`config.mk`:
```
export PLATFORM = ihp-sg13g2
export DESIGN_NAME = quad_encoder_bank
export DESIGN_NICKNAME = d
export VERILOG_FILES = /design/src/rtl/quad_encoder_bank.sv
export SDC_FILE = /design/constraint.sdc
export NUM_CORES = 1
export LEC_CHECK = 0
export ABC_AREA = 1
export BUFFER_PORTS_ARGS = -buffer_cell sg13g2_buf_2
export CAP_MARGIN = 40
export CORE_UTILIZATION = 55
export CTS_BUF_LIST = sg13g2_buf_2 sg13g2_buf_4 sg13g2_buf_8
export DETAILED_ROUTE_END_ITERATION = 7
export PLACE_DENSITY = 0.74
export REMOVE_ABC_BUFFERS = 1
export SKIP_CTS_REPAIR_TIMING = 1
export SLEW_MARGIN = 0
export SYNTH_ARGS = -nofsm -noshare
export SYNTH_HDL_FRONTEND = slang
export SYNTH_SLANG_ARGS = --single-unit
```
`constraint.sdc`:
```
create_clock -name clk -period 3.94 [get_ports clk]
set_input_delay 0.394 -clock clk [delete_from_list [all_inputs] [get_ports clk]]
set_output_delay 0.394 -clock clk [all_outputs]
set_load 0.005 [all_outputs]
```
`src/rtl/quad_encoder_bank.sv`:
```
// Multi-channel quadrature encoder front end: sync, debounce, Gray decode,
// detent divider, speed-dependent increment and saturating/wrapping value.

module quad_encoder_channel #(
    parameter int WIDTH       = 8,
    parameter int DEBOUNCE    = 4,
    parameter int STEP_EDGES  = 4,
    parameter int INC_SLOW    = 1,
    parameter int INC_FAST    = 4,
    parameter int FAST_WINDOW = 1000,
    parameter int SATURATE    = 1
) (
    input  logic             clk,
    input  logic             reset,
    input  logic             a,
    input  logic             b,
    input  logic             load_hit,
    input  logic [WIDTH-1:0] load_value,
    output logic [WIDTH-1:0] value,
    output logic             changed,
    output logic             dir,
    output logic             illegal
);
    localparam int CNT_W = (DEBOUNCE > 1) ? $clog2(DEBOUNCE) : 1;
    localparam int GAP_W = $clog2(FAST_WINDOW + 1);
    localparam logic [CNT_W-1:0]  CNT_MAX = CNT_W'(DEBOUNCE - 1);
    localparam logic [GAP_W-1:0]  GAP_MAX = GAP_W'(FAST_WINDOW);
    localparam logic signed [3:0] SE_P    = 4'(STEP_EDGES);
    localparam logic signed [3:0] SE_N    = -SE_P;
    localparam logic [WIDTH:0]    INC_S   = (WIDTH+1)'(INC_SLOW);
    localparam logic [WIDTH:0]    INC_F   = (WIDTH+1)'(INC_FAST);

    // bit 1 carries A, bit 0 carries B, so each vector reads {A,B}
    logic [1:0]       s1, s2, f, fd;
    logic [CNT_W-1:0] cnt [2];

    always_ff @(posedge clk) begin
        if (reset) begin
            s1 <= '0;
            s2 <= '0;
            f  <= '0;
            fd <= '0;
            for (int i = 0; i < 2; i++) cnt[i] <= '0;
        end else begin
            s1 <= {a, b};
            s2 <= s1;
            fd <= f;
            for (int i = 0; i < 2; i++) begin
                if (s2[i] == f[i]) begin
                    cnt[i] <= '0;
                end else if (cnt[i] == CNT_MAX) begin
                    f[i]   <= s2[i];
                    cnt[i] <= '0;
                end else begin
                    cnt[i] <= cnt[i] + 1'b1;
                end
            end
        end
    end

    // Gray {A,B} -> position 00=0,10=1,11=2,01=3; position delta classifies the edge
    logic [1:0] ph_f, ph_fd, delta;
    logic       edge_up, edge_dn, edge_ill;

    assign ph_f     = {f[0], f[1] ^ f[0]};
    assign ph_fd    = {fd[0], fd[1] ^ fd[0]};
    assign delta    = ph_f - ph_fd;
    assign edge_up  = (delta == 2'd1);
    assign edge_dn  = (delta == 2'd3);
    assign edge_ill = (delta == 2'd2);

    logic signed [3:0] sub, sub_nxt;
    logic              step_up, step_dn, step;

    always_comb begin
        sub_nxt = sub;
        step_up = 1'b0;
        step_dn = 1'b0;
        if (edge_up) begin
            if (sub == SE_P - 4'sd1) begin
                step_up = 1'b1;
                sub_nxt = '0;
            end else begin
                sub_nxt = sub + 4'sd1;
            end
        end else if (edge_dn) begin
            if (sub == SE_N + 4'sd1) begin
                step_dn = 1'b1;
                sub_nxt = '0;
            end else begin
                sub_nxt = sub - 4'sd1;
            end
        end
    end

    assign step = step_up | step_dn;

    logic [GAP_W-1:0] gap;
    logic             fast;
    logic [WIDTH:0]   ext, inc, sum, diff;
    logic [WIDTH-1:0] value_nxt;

    assign fast = (gap < GAP_MAX);

    always_comb begin
        ext  = {1'b0, value};
        inc  = fast ? INC_F : INC_S;
        sum  = ext + inc;
        diff = ext - inc;
        if (step_up)
            value_nxt = (SATURATE != 0 && sum[WIDTH]) ? '1 : sum[WIDTH-1:0];
        else
            value_nxt = (SATURATE != 0 && inc > ext) ? '0 : diff[WIDTH-1:0];
    end

    // A load wins over a coincident step, but the step still retires the
    // sub-count and restarts the gap timer.
    always_ff @(posedge clk) begin
        if (reset) begin
            value   <= '0;
            changed <= 1'b0;
            dir     <= 1'b0;
            illegal <= 1'b0;
            sub     <= '0;
            gap     <= GAP_MAX;
        end else begin
            sub     <= sub_nxt;
            illegal <= edge_ill;
            if (step)
                gap <= '0;
            else if (gap != GAP_MAX)
                gap <= gap + 1'b1;
            if (load_hit) begin
                value   <= load_value;
                changed <= 1'b0;
            end else begin
                changed <= step;
                if (step) begin
                    value <= value_nxt;
                    dir   <= step_up;
                end
            end
        end
    end
endmodule

module quad_encoder_bank #(
    parameter int CHANNELS    = 3,
    parameter int WIDTH       = 8,
    parameter int DEBOUNCE    = 4,
    parameter int STEP_EDGES  = 4,
    parameter int INC_SLOW    = 1,
    parameter int INC_FAST    = 4,
    parameter int FAST_WINDOW = 1000,
    parameter int SATURATE    = 1,
    localparam int SEL_W      = (CHANNELS > 1) ? $clog2(CHANNELS) : 1
) (
    input  logic                      clk,
    input  logic                      reset,
    input  logic [CHANNELS-1:0]       a,
    input  logic [CHANNELS-1:0]       b,
    input  logic                      load,
    input  logic [SEL_W-1:0]          load_sel,
    input  logic [WIDTH-1:0]          load_value,
    output logic [CHANNELS*WIDTH-1:0] value,
    output logic [CHANNELS-1:0]       changed,
    output logic [CHANNELS-1:0]       dir,
    output logic [CHANNELS-1:0]       illegal
);
    logic [CHANNELS-1:0][WIDTH-1:0] ch_value;
    logic [CHANNELS-1:0]            load_hit;

    assign value = ch_value;

    for (genvar n = 0; n < CHANNELS; n++) begin : gen_ch
        // out-of-range selects simply match no channel
        assign load_hit[n] = load && (load_sel == SEL_W'(n));

        quad_encoder_channel #(
            .WIDTH      (WIDTH),
            .DEBOUNCE   (DEBOUNCE),
            .STEP_EDGES (STEP_EDGES),
            .INC_SLOW   (INC_SLOW),
            .INC_FAST   (INC_FAST),
            .FAST_WINDOW(FAST_WINDOW),
            .SATURATE   (SATURATE)
        ) u_ch (
            .clk       (clk),
            .reset     (reset),
            .a         (a[n]),
            .b         (b[n]),
            .load_hit  (load_hit[n]),
            .load_value(load_value),
            .value     (ch_value[n]),
            .changed   (changed[n]),
            .dir       (dir[n]),
            .illegal   (illegal[n])
        );
    end
endmodule
```
== Yosys cells after proc, flatten, opt, wreduce, memory -nomap -nowiden ==
Memory sizes are Yosys's and may differ from the RTL's.
Index checks and enable logic that the tools add are counted.

* Output and inout bits: 33
* RAM bits: 12
* Register bits after elaboration: 99
* Input port bits: 19
* Word-level logic and storage cells: 302
* Memories kept: 3

* Equality and inequality tests: 32
* Bitwise operators: 36
* Order comparisons: 6
* Reduce and logical (&&, ||, !) cells: 28
* Add/subtract/negate cells: 24
* Multiplexer cells: 137

{| class="wikitable"
|+ Memories
! name !! words !! width !! read ports !! clocked after Yosys merged registers in !! wr ports !! line !! source
|-
| gen_ch[0].u_ch.cnt || 2 || 2 || 2 || 0 || 2 || 35 || <nowiki>logic [CNT_W-1:0] cnt [2];</nowiki>
|-
| gen_ch[1].u_ch.cnt || 2 || 2 || 2 || 0 || 2 || 35 ||
|-
| gen_ch[2].u_ch.cnt || 2 || 2 || 2 || 0 || 2 || 35 ||
|}

{| class="wikitable"
|+ Operators by type and width
! kind !! number
|-
| $mux 8 || 15
|-
| $mux 1 || 83
|-
| $mux 10 || 6
|-
| $mux 4 || 12
|-
| $mux 2 || 18
|-
| $add 10x1->10 const B || 3
|-
| $lt 10x10->1 const B || 3
|-
| $ne 10x10->1 const B || 3
|-
| $add 8x9->9 || 3
|-
| $gt 9x8->1 || 3
|-
| $eq 2x2->1 const B || 13
|-
| $eq 4x3->1 const B || 6
|-
| $sub 8x8->8 || 3
|-
| $or 1x1->1 || 21
|-
| $reduce_and 2->1 || 9
|-
| $reduce_bool 2->1 || 9
|-
| $add 2x1->2 const B || 6
|-
| $add 4x2->4 const B || 3
|-
| $reduce_or 2->1 || 6
|-
| $sub 4x2->4 const B || 3
|-
| $mux 3 || 3
|-
| $not 1->1 || 9
|-
| $eq 2x1->1 const B || 4
|-
| $eq 1x1->1 || 6
|-
| other kinds (4) || 13
|}

== Longest topological paths before layout ==
Gate-level depths: netlist of the first run.

* Depth after elaboration: 8
* Depth in mapped cells: 14
* Depth with buffers taken out: 14

== Hierarchy ==
Synthesis of the first run repeated with hierarchy kept, for this count alone.

* Cell total of the unflattened synthesis: 850
* Area total of the unflattened synthesis: 11,824.4 um^2

{| class="wikitable"
|+ Modules (own cells, without submodules)
! module !! cells an instance !! sequential area each (um^2) !! times used !! area each (um^2)
|-
| quad_encoder_channel at gen_ch[2].u_ch || 284 || 1,812.6 || 1 || 3,960.8
|-
| quad_encoder_channel at gen_ch[1].u_ch || 279 || 1,812.6 || 1 || 3,901.0
|-
| quad_encoder_channel at gen_ch[0].u_ch || 280 || 1,812.6 || 1 || 3,884.6
|-
| quad_encoder_bank || 7 || 0.0 || 1 || 78.0
|}

== Worst setup path before layout of the first run ==
OpenSTA, ideal clock, no wires.

* Path type: register to register
* From: register gen_ch[2].u_ch.f[0]
* To: register gen_ch[2].u_ch.value[7]
* Period minus slack after synthesis: 1,447 ps
* Setup slack: 2,493 ps
* Buffers on the path: 1
* Library setup time: 124 ps
* Cell stages (with the launch flop): 12
* Arrival: 1,323 ps
* Required time: 3,816 ps
* Path through: dfrbpq_1 -> xnor2_1 -> nand2_2 -> xnor2_1 -> nand2_2 -> nor3_2 -> nor2b_2 -> buf_8 -> nand2_2 -> nand3b_1 -> a21oi_1 -> a21oi_1

* Cells in the longest elaborated chain, start to end: 7
* Elaborated cells on any way between the ends: 12
* Those cells by class: add/sub: 1; eq/ne: 2; mux: 6; bitwise: 2; reduce/logical: 1

{| class="wikitable"
|+ Ends and longest elaborated chain
! what !! line !! source
|-
| from (decl) || 34 || <nowiki>logic [1:0] s1, s2, f, fd;</nowiki>
|-
| from (signal, indexed assignment) || 52 || <nowiki>f[i] <= s2[i];</nowiki>
|-
| $xor 1x1->1 || 65 || <nowiki>assign ph_f = {f[0], f[1] ^ f[0]};</nowiki>
|-
| $sub 2x2->2 (*) || 67 || <nowiki>assign delta = ph_f - ph_fd;</nowiki>
|-
| $eq 2x1->1 / $eq 2x2->1 (equally long branches) || 68, 69 ||
|-
| $mux 1, on equally long branches || 79, 86 ||
|-
| $mux 8 / $mux 1 (equally long branches) || 110, 79 ||
|-
| $mux 8 / $or 1x1->1 (equally long branches) || 138, 96 ||
|-
| $mux 8 / $reduce_bool 2->1 (equally long branches) || -- ||
|-
| to (signal assigned) || 134 || <nowiki>value <= load_value;</nowiki>
|-
| to (signal assigned) || 139 || <nowiki>value <= value_nxt;</nowiki>
|-
| to (decl) || 19 || <nowiki>output logic [WIDTH-1:0] value,</nowiki>
|}

Every way passes the cells marked *; elsewhere a longest branch is shown, timed or not. The select of a mux whose other input is x is not followed.
A chain may end at the register's enable or synchronous reset.

== Worst setup path in the final report of the first run ==
* From: register gen_ch[1].u_ch.f[0]
* To: register gen_ch[1].u_ch.value[5]

* Cells in the longest elaborated chain, start to end: 7
* Elaborated cells on any way between the ends: 12
* Those cells by class: add/sub: 1; eq/ne: 2; mux: 6; bitwise: 2; reduce/logical: 1

{| class="wikitable"
|+ Ends and longest elaborated chain
! what !! line
|-
| from (decl) || 34
|-
| from (signal, indexed assignment) || 52
|-
| $xor 1x1->1 || 65
|-
| $sub 2x2->2 (*) || 67
|-
| $eq 2x1->1 / $eq 2x2->1 (equally long branches) || 68, 69
|-
| $mux 1, on equally long branches || 79, 86
|-
| $mux 8 / $mux 1 (equally long branches) || 110, 79
|-
| $mux 8 / $or 1x1->1 (equally long branches) || 138, 96
|-
| $mux 8 / $reduce_bool 2->1 (equally long branches) || --
|-
| to (signal assigned) || 134
|-
| to (signal assigned) || 139
|-
| to (decl) || 19
|}

Marks and branches as above.

==> impl_metrics.tcl, run 1 <==
set metrics [dict create \
    p_sw_w 0.000431 \
    gr-total-overflow 0 \
    drv_fanout 1 \
    use_metal4_pct 0 \
    synth_area_leader_cell "dfrbpq_1" \
    synth_area_per_cell_um2 13.9 \
    final_cell_mix "nand2_1, dfrbpq_1, tiehi, nor2_1, inv_1" \
    netlist_area_um2 11800 \
    vias 5610 \
    layout_commonest_cell "nand2_1" \
    nNetsFinal 1040 \
    fin_crit_sh_pct 45.2 \
    grtUsagemetal2_pct 20.6 \
    drt-wirelength-per-cell_um 18.8 \
    crit_fanout 8 \
    power.density_nw_per_um2 178 \
    grt_busiest_layer "Metal2" \
    violations "max-fanout violations" \
    rsz0062_at_grt "no" \
    die_y_um 181 \
    synthCells 846 \
    tritoncts "done" \
    yosysWarningCount 1 \
    gp_congestion 0.474 \
    end_kind "flip-flop" \
    tightest_slew_ps 479 \
    fin_cells 1020 \
    antenna_found_initial 0 \
    min_path_type "flip-flop to flip-flop" \
    utilization_pct 63.9 \
    p_clk_share_pct 24.0 \
    portBuffers 51 \
    syn2layout_area_growth_pct 13.6 \
    leakage_nw 523 \
    cts_root_buffer "buf_8" \
    ir_drop_v 0.00408 \
    cp.arrival_ps 1890 \
    yosysUniqueCellTypes 34 \
    ant_nets 0 \
    dpl_cell_area_um2 13000 \
    via_per_inst 5.50 \
    yosys_most_used_dff "dfrbpq_1" \
    wl_um 19200 \
    synthTopCellsByArea "dfrbpq_1, nand2_1, nor2_1" \
    pwr-share-seq_pct 65.4 \
    grt_pass1_wl_um 31800 \
    p_sw_share_pct 18.1 \
    setup_viol 0 \
    relSlewSlack_pct 80.9 \
    cp.required_ps 4050 \
    drt-initial-drc-count 251 \
    dieArea_um2 32900 \
    slew_violations 0 \
    cts_sinks 111 \
    die_w_um 181 \
    finalHoldViolations 0 \
    status "complete, but fails checks" \
    cp_slowest_cell "dfrbpq_1" \
    synth-seq-cells 111 \
    grt_max_degree 17 \
    crit_type "flip-flop to flip-flop" \
    clock.fmax_mhz 562 \
    clk_path_buf_depth 2 \
    crit_chain "xnor2_1, nand2_1, xnor2_1, inv_1, nor2_1, nand2b_1, nand2_1, inv_1, a21oi_1, nand3_1, nand2_1, a21oi_1" \
    power_frac_comb_pct 10.6 \
    fill_cells 1142 \
    cap_violations 0 \
    ioPinCount 52 \
    dr.pass1.iters 5 \
    cts_inserted_buffers 17 \
    grt_use_total_pct 8.06 \
    skew_ps 4.52 \
    core_um2 21000 \
    cpMostUsedCell "nand2_1" \
    layout-drive-gt1-share_pct 10.1 \
    final_area_um2 13400 \
    insertion_delay_ps 240 \
    cts.clk_slew.worst_paths_ps 30 \
    dpl.cell_count 1002 \
    cp-start-kind "flip-flop" \
    core.rowCount 38 \
    diodes 0 \
    grt_use_metal3_pct 12.6 \
    final.min_clock_period_ps 1780 \
    grt_pass1_vias 5589 \
    nWellTaps 0 \
    p_int_w 0.00195 \
    drc_errors 0 \
    max_stage_delay_ps 240 \
    seq_area_frac_synth_pct 46.2 \
    hpwlAfterDp_um 15100 \
    setup_tns_ps 0 \
    yosysTopAreaCellShare_pct 46.2 \
    initial_core_util_pct 56.2 \
    h-tree-depth 4 \
]
cells in the mapped netlist (14+ instances only):
| cell | n |
|---|---|
| xnor2_1 | 30 |
| nand3_1 | 49 |
| xor2_1 | 17 |
| nand2_2 | 14 |
| nor2b_1 | 23 |
| a21oi_1 | 76 |
| nand2_1 | 133 |
| nor2_1 | 99 |
| inv_1 | 90 |
| nor3_1 | 41 |
| o21ai_1 | 64 |
| dfrbpq_1 | 111 |
| buf_1 | 28 |
cell type report:
type                       instances  area [um^2]  area share (%)
sequential                       111         5440            40.6
multi-input combinational        608         5540            41.4
tie                              111          806            6.02
inverter                          95          537            4.01
clock buffer                      17          401            3.00
timing repair buffer              77          651            4.87
clock inverter                     1         5.44          0.0407
layer usage:
layer,wire length (um),share of wire [%],up-vias
Metal2,10500,55,2447
Metal1,-,-,3073
Metal5,0,0,-
Metal4,520,2.7,0
Metal3,8190,43,90
stage by stage:
step,power (W),setup WS [ps],hold WS (ps)
final,0.00239,2160,258
after global routing,0.00248,1940,263
after CTS,0.00240,2170,258
after detailed placement,0.00182,2180,249
after global placement,0.00182,2230,248
after floorplan,0.00175,2450,243
worst max-delay path: cells and delay by family, from the launching register on:
| family | cells | cell delay [ps] |
|---|---|---|
| AND/OR/NAND/NOR | 6 | 750 |
| flip-flops | 1 | 240 |
| buffers and inverters | 2 | 230 |
| XOR/XNOR | 2 | 280 |
| AO/OA/AOI/OAI | 2 | 160 |
worst paths after layout:
| kind | start | endpoint | slack, ps | cells past startpoint |
|---|---|---|---|---|
| max | gen_ch[1].u_ch.f[0] | gen_ch[1].u_ch.value[5] | 2160 | 12 |
| min | gen_ch[1].u_ch.s1[1] | gen_ch[1].u_ch.s2[1] | 260 | 1 |
| max reg2reg | gen_ch[1].u_ch.f[0] | gen_ch[1].u_ch.value[5] | 2160 | 12 |
| min reg2reg | gen_ch[1].u_ch.s1[1] | gen_ch[1].u_ch.s2[1] | 260 | 1 |
power groups by stage:
stage	registers, W	clock network [W]	logic, W
5_1_grt	0.00156	0.000630	0.000284
2_1_floorplan	0.00157	0	0.000182
6_report	0.00156	0.000572	0.000253
3_5_place_dp	0.00158	0	0.000248
4_1_cts	0.00156	0.000589	0.000249
3_3_place_gp	0.00158	0	0.000249
registers in the layout, summed over array words and instances (netlist names):
signal               count
gen_ch.u_ch.illegal      3
gen_ch.u_ch.s1           6
gen_ch.u_ch.f            6
gen_ch.u_ch.cnt         12
gen_ch.u_ch.dir          3
gen_ch.u_ch.s2           6
gen_ch.u_ch.gap         30
gen_ch.u_ch.value       24
gen_ch.u_ch.fd           6
gen_ch.u_ch.sub         12
gen_ch.u_ch.changed      3
cells by family after synthesis:
group	share of synthesized area, %
xor gates and xnor gates	5.79
buffers and inverters	6.69
AOI/OAI and AO/OA	12.4
DFF	46.2
other	0.0616
and+or+nand+nor	28.9
No activity file was read; power rests on OpenSTA's default activity.
==> run 2, diff against run 1 <==
PLACE_DENSITY = 0.77   (was 0.74)
clock period = 1.6 ns   (was 3.94 ns; I/O delays follow)
==> run 2 against run 1 <==
  * First-iteration DRC count grew 44%
  * Count of clock-buffer cells in the layout is the same
  * Largest power group unchanged
  * Sequential power grew 150%
  * Clock power grew 140%
  * Routed wire length grew 4.2%
  * Sequential cell count is the same
  * Final area grew 4.3%
  * Register-to-register slack lost 2100 ps
  * The run still ends with max-fanout violations unresolved
  * Via count grew 3.6%
  * Critical path depth shrank 1
==> impl_metrics.tcl, run 2 (synthesis results as in run 1) <==
set metrics [dict create \
    status "complete, but fails checks" \
    violations "max-fanout violations" \
    drt-wirelength-per-cell_um 18.6 \
    ir_drop_v 0.0118 \
    crit_type "flip-flop to flip-flop" \
    core_um2 21000 \
    cap_violations 0 \
    grt_use_total_pct 8.15 \
    relSlewSlack_pct 84.5 \
    dpl_cell_area_um2 13100 \
    fin_crit_sh_pct 99.1 \
    drt-initial-drc-count 362 \
    insertion_delay_ps 230 \
    dpl.cell_count 1020 \
    vias 5811 \
    portBuffers 51 \
    layout-drive-gt1-share_pct 13.8 \
    wl_um 20000 \
    cp.required_ps 1700 \
    final_cell_mix "nand2_1, tiehi, dfrbpq_1, nor2_1, inv_1" \
    rsz0062_at_grt "yes" \
    setup_ws_ps 13.8 \
    gp_congestion 0.492 \
    cts_sinks 111 \
    ant_nets 0 \
    cts_inserted_buffers 17 \
    hp-start "a[2]" \
    wl_metal4_um 697 \
    grt_max_degree 17 \
    rr_startpoint "gen_ch[2].u_ch.gap[6]" \
    dr_wl_metal3_um 8320 \
    p_total_w 0.00591 \
    slew_violations 0 \
    pre_cts_slack_ps -37.5 \
    fill_cells 1095 \
    leakage_nw 499 \
    crit_fanout 6 \
    diodes 0 \
    reg_top3 "gen_ch.u_ch.gap: 30 flops, gen_ch.u_ch.value: 24 flops" \
    cts_root_buffer "buf_8" \
    end_kind "flip-flop" \
    ioPinCount 52 \
    final.min_clock_period_ps 1590 \
    antenna_found_initial 0 \
    fin_cells 1074 \
    syn2layout_area_growth_pct 18.5 \
    dieArea_um2 32900 \
    dr.pass1.iters 4 \
    clock.fmax_mhz 630 \
    tritoncts "done" \
    clk_path_buf_depth 2 \
    via_per_inst 5.41 \
    drv_fanout 1 \
    crit_path_start "gen_ch[2].u_ch.gap[6]" \
    largest_reg_flops 30 \
    gr-total-overflow 0 \
    tightest_slew_ps 389 \
    core.rowCount 38 \
    drc_errors 0 \
    die_w_um 181 \
    cp-start-kind "flip-flop" \
    nWellTaps 0 \
    final_area_um2 14000 \
    drt-metal2-wl_um 10900 \
    cts.clk_slew.worst_paths_ps 40 \
    layout_commonest_cell "nand2_1" \
    nNetsFinal 1094 \
    initial_core_util_pct 56.2 \
    cp.arrival_ps 1690 \
    finalHoldViolations 0 \
    crit_chain "nand2_2, nor2_2, nand2_2, buf_1, xnor2_1, nand3_1, a21oi_1, inv_1, o21ai_1, nor2_2, nor3_2" \
    grt_pass1_wl_um 32700 \
    cp_slowest_cell "dfrbpq_2" \
    setup_viol 0 \
    die_y_um 181 \
    skew_ps 5.06 \
    largest-register "gen_ch.u_ch.gap" \
    min_path_type "input pin to flip-flop" \
    grt_pass1_vias 5753 \
    hpwlAfterDp_um 15400 \
    h-tree-depth 4 \
    power.density_nw_per_um2 424 \
    max_stage_delay_ps 200 \
]
-- run 2: changes by cell type in the layout (fill, tap and decap cells not counted), moves of 4 or more --
| cell | change |
|---|---|
| nor3_2 | +4 |
| nand2_1 | -16 |
| nor2_2 | +4 |
| nand2_2 | +16 |
| buf_1 | +47 |
| nor3_1 | -4 |
| dfrbpq_1 | -10 |
| dfrbpq_2 | +10 |
| nor2_1 | -4 |
| buf_2 | +4 |
-- run 2: stage by stage --
step / hold slack, ps / setup TNS (ps) / utilization, %
after floorplan: 213 / 0 / -
after global placement: 247 / 0 / 62.5
after detailed placement: 252 / -74.0 / 62.5
after CTS: 61.1 / -162 / 64.5
after global routing: 49.0 / -682 / 66.6
final: 78.0 / 0 / 66.6
-- run 2: path summary, 6_finish.rpt --
kind / cells after the start / end / slack (ps)
setup / recovery: 11 / gen_ch[2].u_ch.value[2] / 10
hold / removal: 2 / gen_ch[2].u_ch.s1[1] / 80
setup reg to reg: 11 / gen_ch[2].u_ch.value[2] / 10
hold reg to reg: 1 / gen_ch[0].u_ch.s2[0] / 260
-- run 2: cell type report --
| class | instances | area, um^2 | area share [%] |
|---|---|---|---|
| Clock buffer | 17 | 401 | 2.87 |
| Clock inverter | 1 | 5.44 | 0.0390 |
| Inverter | 95 | 537 | 3.85 |
| Multi-Input combinational cell | 608 | 5670 | 40.6 |
| Sequential cell | 111 | 5460 | 39.1 |
| Tie cell | 111 | 806 | 5.77 |
| Timing Repair Buffer | 131 | 1080 | 7.75 |
-- run 2: metal layers --
| layer | up-vias | part of all wire [%] | global-route usage, % |
|---|---|---|---|
| Metal5 | - | 0.090 | 0 |
| Metal4 | 2 | 3.5 | 0.0957 |
| Metal3 | 137 | 42 | 12.7 |
| Metal2 | 2483 | 55 | 20.8 |
| Metal1 | 3189 | - | - |
-- run 2: worst max-delay path: cells and delay by family (launching register included) --
| kind | cells | cell delay, ps |
|---|---|---|
| compound gates | 2 | 360 |
| xor+xnor | 1 | 120 |
| buf+inv | 2 | 220 |
| flops | 1 | 200 |
| simple gates | 6 | 570 |
-- run 2: report_power, final --
group          switching, W  internal (W)
Clock              0.000624      0.000777
Combinational      0.000407      0.000256
Sequential        0.0000443       0.00380
Total               0.00108       0.00484
